[src/rtl/keychain_pkg.sv]
// Shared types and constants for the keychain datapath blocks.
package keychain_pkg;

  typedef enum logic [1:0] {IDLE, SEND, WAIT_ACK, WAIT_DONE} framer_state_t;

  localparam logic [7:0] FRAME_HEADER = 8'hA5;

endpackage

[src/rtl/result_uart_framer.sv]
// Frames one WIDTH-bit result as header, payload bytes MSB first and an XOR
// checksum, pacing each byte through the uart_transmit trigger/busy handshake.
module result_uart_framer
  import keychain_pkg::*;
#(
  parameter int          WIDTH       = 16,
  parameter logic [7:0]  HEADER      = FRAME_HEADER,
  parameter int          ACK_TIMEOUT = 4
) (
  input  logic              clk_in,
  input  logic              rst_n_in,
  input  logic [WIDTH-1:0]  word_in,
  input  logic              valid_in,
  output logic              ready_out,
  output logic [7:0]        byte_out,
  output logic              trigger_out,
  input  logic              busy_in,
  output logic              busy_out,
  output logic              done_out,
  output framer_state_t     dbg_state
);

  localparam int N     = WIDTH / 8;
  localparam int IDX_W = $clog2(N + 2);
  localparam int CNT_W = $clog2(ACK_TIMEOUT + 1);
  localparam logic [IDX_W-1:0] IDX_LAST = IDX_W'(N + 1);
  localparam logic [IDX_W-1:0] IDX_CHK  = IDX_W'(N);
  localparam logic [CNT_W-1:0] CNT_LAST = CNT_W'(ACK_TIMEOUT - 1);

  // Handshake: a word transfers on a clock edge where valid_in & ready_out are
  // both high; valid_in outside IDLE is dropped, never queued.

  framer_state_t    state, state_next;
  logic [IDX_W-1:0] idx;
  logic [CNT_W-1:0] cnt;
  logic [WIDTH-1:0] shreg;
  logic [WIDTH-1:0] shreg_shifted;
  logic [7:0]       chk;
  logic [7:0]       chk_next;
  logic [7:0]       byte_q;
  logic             done_q;
  logic             live;
  logic             accept;
  logic             advance;
  logic             trigger;

  assign ready_out     = live && (state == IDLE);
  assign accept        = valid_in && ready_out;
  assign byte_out      = byte_q;
  assign trigger_out   = trigger;
  assign done_out      = done_q;
  assign busy_out      = (state != IDLE) || done_q;
  assign dbg_state     = state;
  assign shreg_shifted = shreg << 8;

  always_comb begin
    chk_next = '0;
    for (int i = 0; i < N; i++) begin
      chk_next = chk_next ^ word_in[i*8 +: 8];
    end
  end

  always_ff @(posedge clk_in or negedge rst_n_in) begin
    if (!rst_n_in) state <= IDLE;
    else           state <= state_next;
  end

  always_comb begin
    state_next = state;
    trigger    = 1'b0;
    advance    = 1'b0;
    case (state)
      IDLE:      if (accept) state_next = SEND;
      SEND: begin
        if (!busy_in) begin
          trigger    = 1'b1;
          state_next = WAIT_ACK;
        end
      end
      WAIT_ACK: begin
        if (busy_in)              state_next = WAIT_DONE;
        else if (cnt == CNT_LAST) advance    = 1'b1;
      end
      WAIT_DONE: if (!busy_in) advance = 1'b1;
      default:   state_next = IDLE;
    endcase
    if (advance) state_next = (idx == IDX_LAST) ? IDLE : SEND;
  end

  always_ff @(posedge clk_in or negedge rst_n_in) begin
    if (!rst_n_in) begin
      live   <= 1'b0;
      idx    <= '0;
      cnt    <= '0;
      shreg  <= '0;
      chk    <= '0;
      byte_q <= '0;
      done_q <= 1'b0;
    end else begin
      live   <= 1'b1;
      done_q <= 1'b0;
      if (trigger)                           cnt <= '0;
      else if (state == WAIT_ACK && !busy_in) cnt <= cnt + 1'b1;
      if (accept) begin
        shreg  <= word_in;
        chk    <= chk_next;
        idx    <= '0;
        byte_q <= HEADER;
      end else if (advance) begin
        if (idx == IDX_LAST) begin
          done_q <= 1'b1;
          idx    <= '0;
        end else begin
          idx <= idx + 1'b1;
          // Header -> first payload byte needs no shift; later payload steps do.
          if (idx == '0)           byte_q <= shreg[WIDTH-1 -: 8];
          else if (idx == IDX_CHK) byte_q <= chk;
          else begin
            shreg  <= shreg_shifted;
            byte_q <= shreg_shifted[WIDTH-1 -: 8];
          end
        end
      end
    end
  end

endmodule

[config.mk]
export PLATFORM = asap7
export DESIGN_NAME = result_uart_framer
export DESIGN_NICKNAME = d
export VERILOG_FILES = /design/src/rtl/keychain_pkg.sv /design/src/rtl/result_uart_framer.sv
export SDC_FILE = /design/constraint.sdc
export NUM_CORES = 1
export LEC_CHECK = 0
export BUFFER_PORTS_ARGS = -buffer_cell BUFx2_ASAP7_75t_R
export CAP_MARGIN = 15
export CORE_MARGIN = 2
export CORE_UTILIZATION = 40
export CORNER = TC
export CTS_CLUSTER_SIZE = 30
export DETAILED_ROUTE_END_ITERATION = 10
export GPL_ROUTABILITY_DRIVEN = 0
export PLACE_DENSITY = 0.63
export SLEW_MARGIN = 20
export SYNTH_ARGS = -nofsm -noshare
export SYNTH_HDL_FRONTEND = slang
export SYNTH_SLANG_ARGS = --single-unit
export TNS_END_PERCENT = 100
[constraint.sdc]
# times in ps, capacitances in fF
create_clock -name clk_in -period 260 [get_ports clk_in]
set_input_delay 52 -clock clk_in [delete_from_list [all_inputs] [get_ports clk_in]]
set_output_delay 52 -clock clk_in [all_outputs]
set_load 5 [all_outputs]
[asap7_excerpts/config.mk]
# Some lines of asap7/config.mk
# A value set with ?= is a default, which the design's own settings replace.
export DONT_USE_CELLS          = *x1p*_ASAP7* *xp*_ASAP7*
export DONT_USE_CELLS          += SDF* ICG*
export IO_PLACER_H             ?= M4
export IO_PLACER_V             ?= M5
export MIN_ROUTING_LAYER       ?= M2
export MIN_CLK_ROUTING_LAYER   ?= M4
export MAX_ROUTING_LAYER       ?= M7
[asap7_excerpts/tech.lef]
# Some lines of asap7/lef/asap7_tech_1x_201209.lef
LAYER M1
  TYPE ROUTING ;
  DIRECTION VERTICAL ;
  PITCH 0.036 ;
  WIDTH 0.018 ;
END M1
LAYER M2
  TYPE ROUTING ;
  DIRECTION HORIZONTAL ;
  WIDTH 0.018 ;
  PITCH 0.045 0.036 ;
END M2
LAYER M3
  TYPE ROUTING ;
  DIRECTION VERTICAL ;
  PITCH 0.036 ;
  WIDTH 0.018 ;
END M3
LAYER M4
  TYPE ROUTING ;
  DIRECTION HORIZONTAL ;
  PITCH 0.048 ;
  WIDTH 0.024 ;
END M4
LAYER M5
  TYPE ROUTING ;
  DIRECTION VERTICAL ;
  PITCH 0.048 ;
  WIDTH 0.024 ;
END M5
LAYER M6
  TYPE ROUTING ;
  DIRECTION HORIZONTAL ;
  PITCH 0.064 ;
  WIDTH 0.032 ;
END M6
LAYER M7
  TYPE ROUTING ;
  DIRECTION VERTICAL ;
  PITCH 0.064 ;
  WIDTH 0.032 ;
  TYPE ROUTING ;
  DIRECTION VERTICAL ;
END M7
# Some lines of asap7/lef/asap7sc7p5t_28_R_1x_220121a.lef
SITE asap7sc7p5t
  CLASS CORE ;
  SIZE 0.054 BY 0.270 ;
END asap7sc7p5t
[asap7_excerpts/setRC.tcl]
# Some lines of asap7/setRC.tcl
# Resistance in kohm and capacitance in fF, per um of wire. Final timing uses extracted values instead.
set_layer_rc -layer M2 -resistance 4.62311E-02 -capacitance 1.84542E-01
set_layer_rc -layer M3 -resistance 3.63251E-02 -capacitance 1.53955E-01
set_layer_rc -layer M4 -resistance 2.03083E-02 -capacitance 1.89434E-01
set_layer_rc -layer M5 -resistance 1.93005E-02 -capacitance 1.71593E-01
set_layer_rc -layer M6 -resistance 1.18619E-02 -capacitance 1.76146E-01
set_layer_rc -layer M7 -resistance 1.25311E-02 -capacitance 1.47030E-01
set_wire_rc -signal -resistance 3.23151E-02 -capacitance 1.73323E-01
set_wire_rc -clock -resistance 5.13971E-02 -capacitance 1.44549E-01
[asap7_excerpts/cells.lib]
/* Excerpt of the cell library that the flow read, with its values unchanged. It holds, for a
   selection of cell families, the type with the most total area after synthesis of run 1. Some
   cells of the worst setup path after layout of run 1 are included. Delay tables are given for some
   arcs of that path. All files have the units and conditions of the first. Other cells, attributes
   and tables are omitted. */
/* asap7/lib/NLDM/asap7sc7p5t_AO_RVT_TT_nldm_211120.lib.gz */
library (asap7sc7p5t_AO_RVT_TT_nldm_211120) {
  delay_model : table_lookup;
  capacitive_load_unit (1,ff);
  leakage_power_unit : "1pW";
  time_unit : "1ps";
  voltage_unit : "1V";
  nom_temperature : 25;
  nom_voltage : 0.7;
  operating_conditions (PVT_0P7V_25C) {
    process : 1;
    temperature : 25;
    voltage : 0.7;
  }
  cell (AO21x1_ASAP7_75t_R) {
    area : 0.08748;
    leakage_power () {
      value : 121.333;
    }
    pin (Y) {
      direction : output;
      function : "(A1 * A2) + (B)";
    }
    pin (A1) {
      direction : input;
      capacitance : 0.556025;
    }
    pin (A2) {
      direction : input;
      capacitance : 0.57002;
    }
    pin (B) {
      direction : input;
      capacitance : 0.570737;
    }
  }
}
/* asap7/lib/NLDM/asap7sc7p5t_INVBUF_RVT_TT_nldm_220122.lib.gz */
library (asap7sc7p5t_INVBUF_RVT_TT_nldm_211120) {
  lu_table_template (delay_template_7x7_x1) {
    variable_1 : input_net_transition;
    variable_2 : total_output_net_capacitance;
  }
  cell (BUFx6f_ASAP7_75t_R) {
    area : 0.1458;
    pin (Y) {
      direction : output;
      function : "A";
      timing () {
        related_pin : "A";
        timing_sense : positive_unate;
        timing_type : combinational;
        cell_fall (delay_template_7x7_x1) {
          index_1 ("5, 10, 20, 40, 80, 160, 320");
          index_2 ("2.88, 5.76, 11.52, 23.04, 46.08, 92.16, 184.32");
          values ( \
            "15.8558, 18.1043, 21.8641, 28.5753, 41.4033, 66.7055, 117.228", \
            "17.6858, 19.9362, 23.7036, 30.4251, 43.2495, 68.5685, 119.083", \
            "21.2604, 23.4789, 27.2467, 33.9522, 46.7578, 72.028, 122.543", \
            "27.2737, 29.6023, 33.501, 40.2615, 53.0502, 78.4474, 128.971", \
            "35.5785, 38.1133, 42.1747, 49.1103, 61.9839, 87.2891, 137.748", \
            "46.8189, 49.6562, 54.0969, 61.3466, 74.2953, 99.6163, 150.213", \
            "62.2754, 65.5446, 70.569, 78.3292, 91.6669, 116.761, 167" \
          );
        }
      }
    }
    pin (A) {
      direction : input;
      capacitance : 1.20287;
    }
  }
  cell (INVx1_ASAP7_75t_R) {
    area : 0.04374;
    leakage_power () {
      value : 51.1588;
    }
    pin (Y) {
      direction : output;
      function : "!A";
    }
    pin (A) {
      direction : input;
      capacitance : 0.619928;
    }
  }
}
/* asap7/lib/NLDM/asap7sc7p5t_OA_RVT_TT_nldm_211120.lib.gz */
library (asap7sc7p5t_OA_RVT_TT_nldm_211120) {
  cell (OA21x2_ASAP7_75t_R) {
    area : 0.10206;
    leakage_power () {
      value : 177.822;
    }
    pin (Y) {
      direction : output;
      function : "(A1 * B) + (A2 * B)";
    }
    pin (A1) {
      direction : input;
      capacitance : 0.554684;
    }
    pin (A2) {
      direction : input;
      capacitance : 0.584891;
    }
    pin (B) {
      direction : input;
      capacitance : 0.572654;
    }
  }
}
/* asap7/lib/NLDM/asap7sc7p5t_SEQ_RVT_TT_nldm_220123.lib */
library (asap7sc7p5t_SEQ_RVT_TT_nldm_220123) {
  lu_table_template (delay_template_7x7) {
    variable_1 : input_net_transition;
    variable_2 : total_output_net_capacitance;
  }
  cell (DFFASRHQNx1_ASAP7_75t_R) {
    area : 0.37908;
    leakage_power () {
      value : 288.555;
    }
    pin (QN) {
      direction : output;
      function : "IQN";
      timing () {
        related_pin : "CLK";
        timing_sense : non_unate;
        timing_type : rising_edge;
        cell_fall (delay_template_7x7) {
          index_1 ("5, 10, 20, 40, 80, 160, 320");
          index_2 ("0.72, 1.44, 2.88, 5.76, 11.52, 23.04, 46.08");
          values ( \
            "52.3163, 58.133, 67.2161, 80.6453, 102.26, 141.037, 216.121", \
            "54.0278, 59.8579, 68.9454, 82.3745, 103.994, 142.767, 217.848", \
            "57.3852, 63.2169, 72.3062, 85.7377, 107.359, 146.133, 221.215", \
            "63.0432, 68.8819, 77.9739, 91.4094, 113.046, 151.79, 226.828", \
            "71.2421, 77.1001, 86.1947, 99.6339, 121.274, 160.028, 235.072", \
            "82.509, 88.3227, 97.4044, 110.844, 132.466, 171.227, 246.26", \
            "97.6352, 103.419, 112.47, 125.896, 147.549, 186.348, 261.403" \
          );
        }
      }
    }
    pin (CLK) {
      direction : input;
      capacitance : 0.462899;
    }
    pin (D) {
      direction : input;
      capacitance : 0.561679;
    }
    pin (RESETN) {
      direction : input;
      capacitance : 0.73979;
    }
    pin (SETN) {
      direction : input;
      capacitance : 1.07945;
    }
    ff (IQN,IQNN) {
      clear : "!SETN";
      clocked_on : "CLK";
      next_state : "!D";
      preset : "!RESETN";
    }
  }
}
/* asap7/lib/NLDM/asap7sc7p5t_SIMPLE_RVT_TT_nldm_211120.lib.gz */
library (asap7sc7p5t_SIMPLE_RVT_TT_nldm_211120) {
  lu_table_template (delay_template_7x7_x1) {
    variable_1 : input_net_transition;
    variable_2 : total_output_net_capacitance;
  }
  cell (NAND2x1_ASAP7_75t_R) {
    area : 0.08748;
    leakage_power () {
      value : 91.2355;
    }
    pin (Y) {
      direction : output;
      function : "(!A) + (!B)";
    }
    pin (A) {
      direction : input;
      capacitance : 0.990183;
    }
    pin (B) {
      direction : input;
      capacitance : 0.990331;
    }
  }
  cell (NOR2x2_ASAP7_75t_R) {
    area : 0.1458;
    pin (Y) {
      direction : output;
      function : "(!A * !B)";
      timing () {
        related_pin : "A";
        timing_sense : negative_unate;
        timing_type : combinational;
        cell_rise (delay_template_7x7_x1) {
          index_1 ("5, 10, 20, 40, 80, 160, 320");
          index_2 ("1.44, 2.88, 5.76, 11.52, 23.04, 46.08, 92.16");
          values ( \
            "9.42473, 12.3153, 18.0024, 29.2776, 51.7681, 96.7169, 186.599", \
            "10.9319, 13.8412, 19.5567, 30.8409, 53.3391, 98.3042, 188.183", \
            "13.3093, 16.5588, 22.3175, 33.6461, 56.1678, 101.148, 191.059", \
            "16.4824, 20.3832, 27.1956, 38.9716, 61.5099, 106.616, 196.553", \
            "20.5685, 25.7308, 34.2541, 48.2989, 72.3096, 117.356, 207.345", \
            "25.0246, 32.1889, 43.6669, 61.4673, 90.4907, 138.681, 228.939", \
            "29.5983, 39.4457, 55.1439, 79.2723, 115.73, 174.693, 270.315" \
          );
        }
      }
    }
    pin (A) {
      direction : input;
      capacitance : 1.93079;
    }
    pin (B) {
      direction : input;
      capacitance : 2.05083;
    }
  }
}
# After elaboration in Yosys (flattened, before gate mapping)
# Index checks and enable logic that the tools add are counted.
# W data, S select, Z words.
[word_totals] word_cells=66 register_bits=41 out_inout_bits=14 input_bits=20
[op_classes] n_eq_ne=12 reduce_logical=14 n_addsub=2 n_mux=29 bitwise=1
[ops] cell="$mux W16" count=5
[ops] cell="$mux W8" count=5
[ops] cell="$mux W2" count=7
[ops] cell="$ne A3 B3 Y1 const B" count=3
[ops] cell="$eq A2 B2 Y1 const B" count=4
[ops] cell="$mux W1" count=8
[ops] cell="$reduce_and A4 Y1" count=2
[ops] cell="$xor A8 B8 Y8" count=1
[ops] cell="$mux W3" count=2
[ops] cell="$ne A2 B2 Y1 const B" count=3
[ops] cell="$pmux W2 S3" count=1
[ops] cell="$reduce_bool A2 Y1" count=3
[ops] cell="$logic_not A2 Y1" count=2
[ops] cell="$reduce_bool A4 Y1" count=1
[ops] cell="$add A3 B1 Y3 const B" count=1
[ops] cell="$eq A3 B2 Y1 const B" count=1
[ops] cell="$logic_and A1 B1 Y1" count=3
[ops] cell="$add A2 B1 Y2 const B" count=1
[ops] cell="$eq A2 B1 Y1 const B" count=1
[ops] cell="$pmux W1 S2" count=1
[ops] cell="$reduce_and A2 Y1" count=1
[ops] cell="$logic_not A1 Y1" count=1
[ops] cell="$logic_or A1 B1 Y1" count=1

# Longest topological paths before layout
# Gate-level depths: netlist of run 1.
[depth] word_depth=6 depth_mapped=6 ltp_nobuf=4

# Worst setup path after synthesis of run 1
# Ideal clock, no wire load.
[synth_path] path_type="register to register" from="reg state[1], in the netlist dbg_state[1]" to="reg byte_q[5], in the netlist byte_out[5]" setup_ps=18.8 path_stages_with_launch=6 required_ps=241.2 n_path_buf=1 period_less_slack_ps=237.6 t_arrival_ps=218.8 path_slack_ps=22.4 cell_sequence="DFFASRHQNx1 INVx2 OR4x1 BUFx2 NAND2x1 OA21x2"
[synth_via] elab_chain_len=5 elab_cells_between_ends=10 cone_classes="3 x eq/ne; 2 x mux; 5 x reduce/logical"
[synth_lines] item="from (decl)" line_no="result_uart_framer.sv:33" source="framer_state_t state, state_next;"
[synth_lines] item="from (signal assigned)" line_no="result_uart_framer.sv:65" source="else state <= state_next;"
[synth_lines] item="branches (longest 5 deep; another with $eq A2 B2 Y1)"
[synth_lines] item="to (signal assigned)" line_no="result_uart_framer.sv:116" source="if (idx == '0) byte_q <= shreg[WIDTH-1 -: 8];"
[synth_lines] item="to (signal assigned)" line_no="result_uart_framer.sv:117" source="else if (idx == IDX_CHK) byte_q <= chk;"
[synth_lines] item="to (signal assigned)" line_no="result_uart_framer.sv:120" source="byte_q <= shreg_shifted[WIDTH-1 -: 8];"
[synth_lines] item="to (decl)" line_no="result_uart_framer.sv:40" source="logic [7:0] byte_q;"
# Parallel ways; which one is timed is not known.
# A chain may end at the register's enable or synchronous reset.

# Worst setup path in the final report of run 1
[layout_path] from="reg state[0], in the netlist dbg_state[0]" to="out trigger_out"
[layout_via] elab_chain_len=2
[layout_lines] item="$eq A2 B1 Y1" line_no="result_uart_framer.sv:72" source="case (state)"
[layout_lines] item="$mux W1" line_no="result_uart_framer.sv:72"
[layout_lines] item="to (decl)" line_no="result_uart_framer.sv:16" source="output logic trigger_out,"
# No other way between the ends.

# The excerpt's cells in the synthesized netlist of run 1
[synth_cell_usage] cell_type="DFFASRHQNx1" count=41 area_um2=15.542
[synth_cell_usage] cell_type="OA21x2" count=26 area_um2=2.654
[synth_cell_usage] cell_type="AO21x1" count=26 area_um2=2.274
[synth_cell_usage] cell_type="NAND2x1" count=20 area_um2=1.750
[synth_cell_usage] cell_type="INVx1" count=38 area_um2=1.662
[synth_cell_usage] cell_type="BUFx6f" count=1 area_um2=0.146
[synth_cell_usage] cell_type="NOR2x2" count=1 area_um2=0.146
[synth_cell_usage] cell_type="types not in the excerpt (24)" count=105 area_um2=11.197
[synth_cell_usage] cell_type="all cells" count=258 area_um2=35.371

# Cell delays on the worst setup path of the routed design of run 1
# With extracted wires. A load is pins plus wire; the timer also models wire resistance, so a delay can differ from the table's value at that load.
[layout_path_start] path_type="register to output" launch_clk_at_ps=53.3
[layout_arcs] cell_type="DFFASRHQNx1" arc="CLK->QN" edges="rise->fall" wire_delay_in_ps=0.0 input_slew_ps=34.2 load_fF=1.92 arc_delay_ps=70.2 out_arrival_ps=123.5
[layout_arcs] cell_type="BUFx6f" arc="A->Y" edges="fall->fall" wire_delay_in_ps=0.1 input_slew_ps=31.8 load_fF=5.42 arc_delay_ps=26.6 out_arrival_ps=150.2
[layout_arcs] cell_type="NOR2x2" arc="A->Y" edges="fall->rise" wire_delay_in_ps=0.7 input_slew_ps=12.1 load_fF=2.54 arc_delay_ps=13.6 out_arrival_ps=164.5
[layout_arcs] cell_type="AND2x4" arc="A->Y" edges="rise->rise" wire_delay_in_ps=0.2 input_slew_ps=18.2 load_fF=1.33 arc_delay_ps=20.2 out_arrival_ps=184.9
[layout_arcs] cell_type="BUFx6f" arc="A->Y" edges="rise->rise" wire_delay_in_ps=0.2 input_slew_ps=8.3 load_fF=5.23 arc_delay_ps=17.5 out_arrival_ps=202.5
[layout_path_end] t_arrival_ps=203.3 required_ps=208.0 path_slack_ps=4.7

==> impl_metrics.py, run 1 <==
metrics = {
    "status": {
        "outcome": "complete, no violations",
    },
    "die": {
        "core_area_um2": 85.8,
        "dieWidth_um": 13.4,
        "num_io_pins": 34,
        "start_util": 0.412,
        "fp.dieH_um": 13.4,
        "num_rows": 34,
        "dieArea_um2": 180,
    },
    "critical_path": {
        "crit_buf_inv": 2,
        "reg2reg_depth": 5,
        "path_common_cell": "BUFx6f",
        "r2r_setup_slack_ps": 5,
        "cp_cell_sequence": "BUFx6f, NOR2x2, AND2x4, BUFx6f",
        "worstPathRequired_ps": 208,
        "cp-start-kind": "register",
        "rr_startpoint": "dbg_state[1]$_DFFE_PN0P_",
        "slowest_delay_ps": 70,
        "cp_top_family": "flip-flops",
        "timing.rr.end": "shreg[5]$_DFFE_PN0P_",
        "critPathSlowestCell": "DFFASRHQNx1",
        "cp.arrival_ps": 203,
        "worst-path-max-fanout": 5,
        "endpoint_kind": "output port",
        "critPathKind": "reg -> out",
    },
    "power_and_ir_drop": {
        "ir_drop_v": 0.00629,
        "power_w": 0.00112,
        "power.density_mw_per_mm2": 25500,
        "power.leakage_nw": 30.8,
    },
    "place": {
        "dp_cells": 398,
        "port_buffers": 33,
        "hpwlAfterDp_um": 520,
    },
    "timing": {
        "whs_ps": 11.0,
        "hold_viol": 0,
        "setup_viol": 0,
        "finalCriticalPeriod_ps": 255,
        "fmax_mhz": 3920,
        "period_share": 0.982,
        "drv_slew": 0,
        "clock_skew_ps": 4.05,
        "tightestPinTransition_ps": 182,
        "maxSlewHeadroom": 0.431,
        "finalSetupTns_ps": 0,
        "grt_setup_unrepaired": "yes",
    },
    "logic_synthesis": {
        "ys_seq_area_frac": 0.439,
        "synth_top_area_cell": "DFFASRHQNx1",
        "synth_area_um2": 35.4,
        "syn-mean-instance-area_um2": 0.137,
        "ys_seq_elements": 41,
        "synth_top_area_frac": 0.439,
        "synth_ff_type": "DFFASRHQNx1",
        "ys_warn_count": 1,
        "synthCells": 258,
        "async_flop_share": 1.00,
        "yosysUniqueCellTypes": 31,
        "synth_area_leaders": "DFFASRHQNx1 (44%), OA21x2 (7.5%), AO21x1 (6.4%)",
    },
    "detailed_routing": {
        "vias_per_cell": 6.38,
        "drc": 0,
        "drt_iter0_drc": 69,
        "ant_nets": 0,
        "vias": 2654,
        "post_drt_wl_per_cell_um": 1.78,
        "drt_pass1_iterations": 3,
        "totalWireLength_um": 739,
    },
    "clocking": {
        "htreeDepth": 2,
        "clock_tree.buffer_depth": 2,
        "cts_tree": "built",
        "cts_buffers": 5,
        "path_clk_slew_ps": 37,
        "root_buffer": "BUFx2",
        "clk_latency_ps": 55,
        "clock_sinks": 41,
    },
    "grt": {
        "grt_max_degree": 42,
        "grt_overflow_total": 0,
        "grt_first_pass_wirelength_um": 1170,
        "track_usage": 0.0498,
        "grt_pass1_vias": 2325,
    },
    "cells_and_area": {
        "fill_cells": 501,
        "layout-drive-gt1-share": 0.379,
        "diodes": 0,
        "nets": 368,
        "multi_input_area_um2": 16.8,
        "fin_cells": 416,
        "regArea_um2": 15.5,
        "area_growth_pct": 24.2,
    },
    "min_path": {
        "hold_start": "word_in[9]",
        "hold_depth": 3,
        "hp-class": "in -> reg",
        "min_to": "shreg[9]$_DFFE_PN0P_",
    },
    "flow_run": {
        "maxCapViolCount": 0,
    },
}
==> metrics by stage <==
| step | setup slack, ps | utilization | area (µm²) |
|---|---|---|---|
| floorplan | 22.4 | - | 37.2 |
| global placement | 24.6 | 0.487 | 41.7 |
| detailed placement | 23.0 | 0.487 | 41.7 |
| CTS | -2.69 | 0.507 | 43.5 |
| global route | -6.09 | 0.512 | 43.9 |
| finish | 4.74 | 0.512 | 43.9 |
==> worst max-delay path by stage <==
stage / from / to / slack (ps) / cells after the start
finish: dbg_state[0]$_DFFE_PN0P_ / trigger_out / 5 / 4
global route: dbg_state[0]$_DFFE_PN0P_ / busy_out / -6 / 4
CTS: dbg_state[0]$_DFFE_PN0P_ / dbg_state[0] / -3 / 4
detailed placement: dbg_state[1]$_DFFE_PN0P_ / shreg[15]$_DFFE_PN0P_ / 23 / 5
global placement: dbg_state[1]$_DFFE_PN0P_ / shreg[9]$_DFFE_PN0P_ / 25 / 4
floorplan: dbg_state[1]$_DFFE_PN0P_ / byte_out[5]$_DFFE_PN0P_ / 22 / 5
==> cell families after synthesis <==
logic type,after synthesis,synth area share
AOI/OAI and AO/OA,87,0.262
other,1,0.00124
buffers and inverters,58,0.0915
DFF,41,0.439
and+or+nand+nor,63,0.169
xor gates and xnor gates,8,0.0363
==> power by group <==
group          internal [W]  switching, W  leakage, nW
Sequential         0.000307     0.0000542         7.13
Clock             0.0000362     0.0000580        0.648
Combinational      0.000337      0.000326         23.0
Total              0.000680      0.000438         30.8
==> cells in the mapped netlist (2+ instances only) <==
master       count
AND2x2           2
AO21x1          26
AOI21x1          3
BUFx2           12
NAND2x1         20
BUFx3            5
XNOR2x2          8
NOR2x1          12
AND3x1           8
OAI22x1          8
OR3x1            2
AO32x1           8
DFFASRHQNx1     41
AND4x1           8
OR5x2            3
OA21x2          26
OR2x2            2
INVx1           38
INVx2            2
OA211x2         13
==> cell type report <==
class,instances,area share
multi-input cells,158,0.382
flip-flops and latches,41,0.354
repair buffers,60,0.122
well taps,68,0.0452
tie cells,42,0.0418
inverters,40,0.0412
clock buffers,7,0.0139
==> routing by layer <==
metal  global-route usage  routed length [µm]  vias to the layer above
M1                      -                   -                     1020
M2                  0.117                 297                     1461
M3                 0.0937                 356                      150
M4                 0.0168                  64                       23
M5                 0.0151                  21                        0
M6                      0                   0                        0
M7                      0                   0                        -
==> cell usage in the layout, fill, tap and decap left out, drive strengths merged <==
cell        n
XNOR2       8
DFFASRHQN  41
OA211      13
OAI22       8
NOR2       13
AOI21       3
AND2        2
NAND2      20
INV        40
TIEHI      42
AND3        8
OR3         3
OR4         1
OR2         3
OA21       26
OA22        1
OR5         4
AO22        1
AO32        8
AO21       27
AND4        9
BUF        67
==> state kept, by name, indices dropped and copies added, names as in the netlist <==
| register | flops |
|---|---|
| live | 1 |
| chk | 8 |
| dbg_state | 2 |
| done_out | 1 |
| byte_out | 8 |
| shreg | 16 |
| cnt | 3 |
| idx | 2 |
==> worst register-to-register path, delay by kind of cell (launching register included) <==
kind | cells | stage delay [ps]
compound gates | 1 | 32
buf+inv | 1 | 27
flops | 1 | 70
simple gates | 3 | 122
==> timing repair <==
action | 4_1_cts | 5_1_grt
endpoints found under the setup margin | 3 | 16
hold buffers | 0 | 0
gates cloned | 1 | 0
pin swaps | 0 | 1
setup buffers | 6 | 5
resized for setup | 16 | 3
(Power assumes the default switching activity.)
==> run 2: changes to the inputs <==
--- a/config.mk
+++ b/config.mk
@@ -13,6 +13,7 @@
 export CTS_CLUSTER_SIZE = 30
 export DETAILED_ROUTE_END_ITERATION = 10
 export GPL_ROUTABILITY_DRIVEN = 0
+export MAX_ROUTING_LAYER = M5
 export PLACE_DENSITY = 0.63
 export SLEW_MARGIN = 20
 export SYNTH_ARGS = -nofsm -noshare
==> impl_metrics.py, run 2 (same netlist as run 1, synthesis figures left out) <==
metrics = {
    "status": {
        "outcome": "complete, no violations",
    },
    "timing": {
        "hold_viol": 0,
        "grt_setup_unrepaired": "yes",
        "clock_skew_ps": 4.57,
        "tightestPinTransition_ps": 198,
        "finalCriticalPeriod_ps": 257,
        "maxSlewHeadroom": 0.382,
        "drv_slew": 0,
        "setup_viol": 0,
        "fmax_mhz": 3890,
        "period_share": 0.988,
    },
    "clocking": {
        "clk_latency_ps": 53,
        "root_buffer": "BUFx2",
        "cts_buffers": 5,
        "cts_tree": "built",
        "clock_tree.buffer_depth": 2,
        "htreeDepth": 2,
        "path_clk_slew_ps": 35,
        "clock_sinks": 41,
    },
    "die": {
        "core_area_um2": 85.8,
        "start_util": 0.412,
        "fp.dieH_um": 13.4,
        "num_io_pins": 34,
        "dieArea_um2": 180,
        "num_rows": 34,
        "dieWidth_um": 13.4,
    },
    "cells_and_area": {
        "nets": 370,
        "multi_input_area_um2": 16.8,
        "diodes": 0,
        "final_cell_mix": "TIEHIx1 (42), DFFASRHQNx1 (41), INVx1 (38), BUFx2 (37), OA21x2 (26)",
        "largest_reg_flops": 16,
        "top_register": "shreg",
        "layout-drive-gt1-share": 0.383,
        "layout_commonest_cell": "TIEHIx1",
        "area_growth_pct": 24.6,
        "regArea_um2": 15.5,
        "fin_cells": 418,
        "fill_cells": 497,
    },
    "grt": {
        "track_usage": 0.0646,
        "grt_max_degree": 42,
        "grt_first_pass_wirelength_um": 1180,
        "grt_overflow_total": 0,
        "grt_pass1_vias": 2362,
    },
    "critical_path": {
        "cp-start-kind": "register",
        "endpoint_kind": "register",
        "worst-path-max-fanout": 14,
        "worstPathRequired_ps": 311,
        "r2r_setup_slack_ps": 3,
        "timing.rr.end": "shreg[5]$_DFFE_PN0P_",
        "cp.arrival_ps": 308,
        "reg2reg_depth": 5,
        "critPathKind": "reg -> reg",
        "rr_startpoint": "dbg_state[1]$_DFFE_PN0P_",
    },
    "detailed_routing": {
        "vias": 2627,
        "dr_wl_m4_um": 73,
        "vias_per_cell": 6.28,
        "ant_nets": 0,
        "totalWireLength_um": 747,
        "post_drt_wl_per_cell_um": 1.79,
        "wl_m2_um": 298,
        "drc": 0,
        "drt_iter0_drc": 43,
        "drt_pass1_iterations": 2,
        "dr_wl_m3_um": 351,
    },
    "power_and_ir_drop": {
        "power_frac_comb": 0.593,
        "switchingPower_w": 0.000438,
        "p_clk_frac": 0.084,
        "switching_share": 0.391,
        "ir_drop_v": 0.00632,
        "power.density_mw_per_mm2": 25400,
        "power_w": 0.00112,
        "power.internal_w": 0.000681,
        "power.leakage_nw": 31.1,
        "power.share.sequential": 0.323,
    },
    "min_path": {
        "hold_depth": 3,
        "hp-class": "in -> reg",
        "hold_start": "word_in[11]",
        "min_to": "shreg[11]$_DFFE_PN0P_",
    },
    "place": {
        "dp_cells": 398,
        "hpwlAfterDp_um": 515,
        "port_buffers": 33,
    },
    "flow_run": {
        "maxCapViolCount": 0,
    },
}
run 2: metal layers:
metal | GRT usage | vias up | part of all wire
M7 | - | - | 0
M6 | - | 0 | 0
M5 | 0.0131 | 0 | 0.031
M4 | 0.0181 | 25 | 0.098
M3 | 0.0910 | 142 | 0.47
M2 | 0.120 | 1436 | 0.40
M1 | - | 1024 | -
run 2: final cells by class:
type | count | share of cell area
Multi-Input combinational cell | 158 | 0.381
Sequential cell | 41 | 0.353
Timing Repair Buffer | 62 | 0.125
Tap cell | 68 | 0.0450
Clock buffer | 7 | 0.0139
Tie cell | 42 | 0.0417
Inverter | 40 | 0.0410
run 2: worst max-delay path by stage:
| stage | to | cells after the start | start |
|---|---|---|---|
| CTS | ready_out | 3 | dbg_state[0]$_DFFE_PN0P_ |
| global placement | shreg[9]$_DFFE_PN0P_ | 4 | dbg_state[1]$_DFFE_PN0P_ |
| floorplan | byte_out[5]$_DFFE_PN0P_ | 5 | dbg_state[1]$_DFFE_PN0P_ |
| global route | busy_out | 4 | dbg_state[0]$_DFFE_PN0P_ |
| finish | shreg[5]$_DFFE_PN0P_ | 5 | dbg_state[1]$_DFFE_PN0P_ |
| detailed placement | shreg[9]$_DFFE_PN0P_ | 5 | dbg_state[1]$_DFFE_PN0P_ |
run 2: worst max-delay path: stages (launching register included):
cell	delay, ps
DFFASRHQNx1	71
BUFx3	27
OR2x6	26
OR3x2	55
OR2x2	38
AO32x1	32
run 2: stage by stage:
step	TNS, ps	instance area [µm²]	utilization	worst slack (ps)	hold WS, ps
2_1_floorplan	0	37.2	-	22.4	30.8
3_3_place_gp	0	41.7	0.487	24.6	72.3
3_5_place_dp	0	41.7	0.487	22.7	72.3
4_1_cts	-0.861	43.4	0.506	-0.861	10.3
5_1_grt	-10.8	44.1	0.514	-5.51	8.20
6_report	0	44.1	0.514	3.09	11.8
run 2: power groups by stage:
stage               clock network (W)  registers [W]  logic (W)
floorplan                           0       0.000363   0.000510
global placement                    0       0.000368   0.000613
detailed placement                  0       0.000370   0.000614
CTS                         0.0000957       0.000362   0.000657
global route                 0.000101       0.000366   0.000695
finish                      0.0000943       0.000361   0.000664
run 2: what timing repair did:
item,4_1_cts,5_1_grt
pin swaps,0,2
endpoints found under the setup margin,3,16
hold buffers,0,0
gates cloned,1,2
setup buffers,6,5
gates resized for setup,16,4
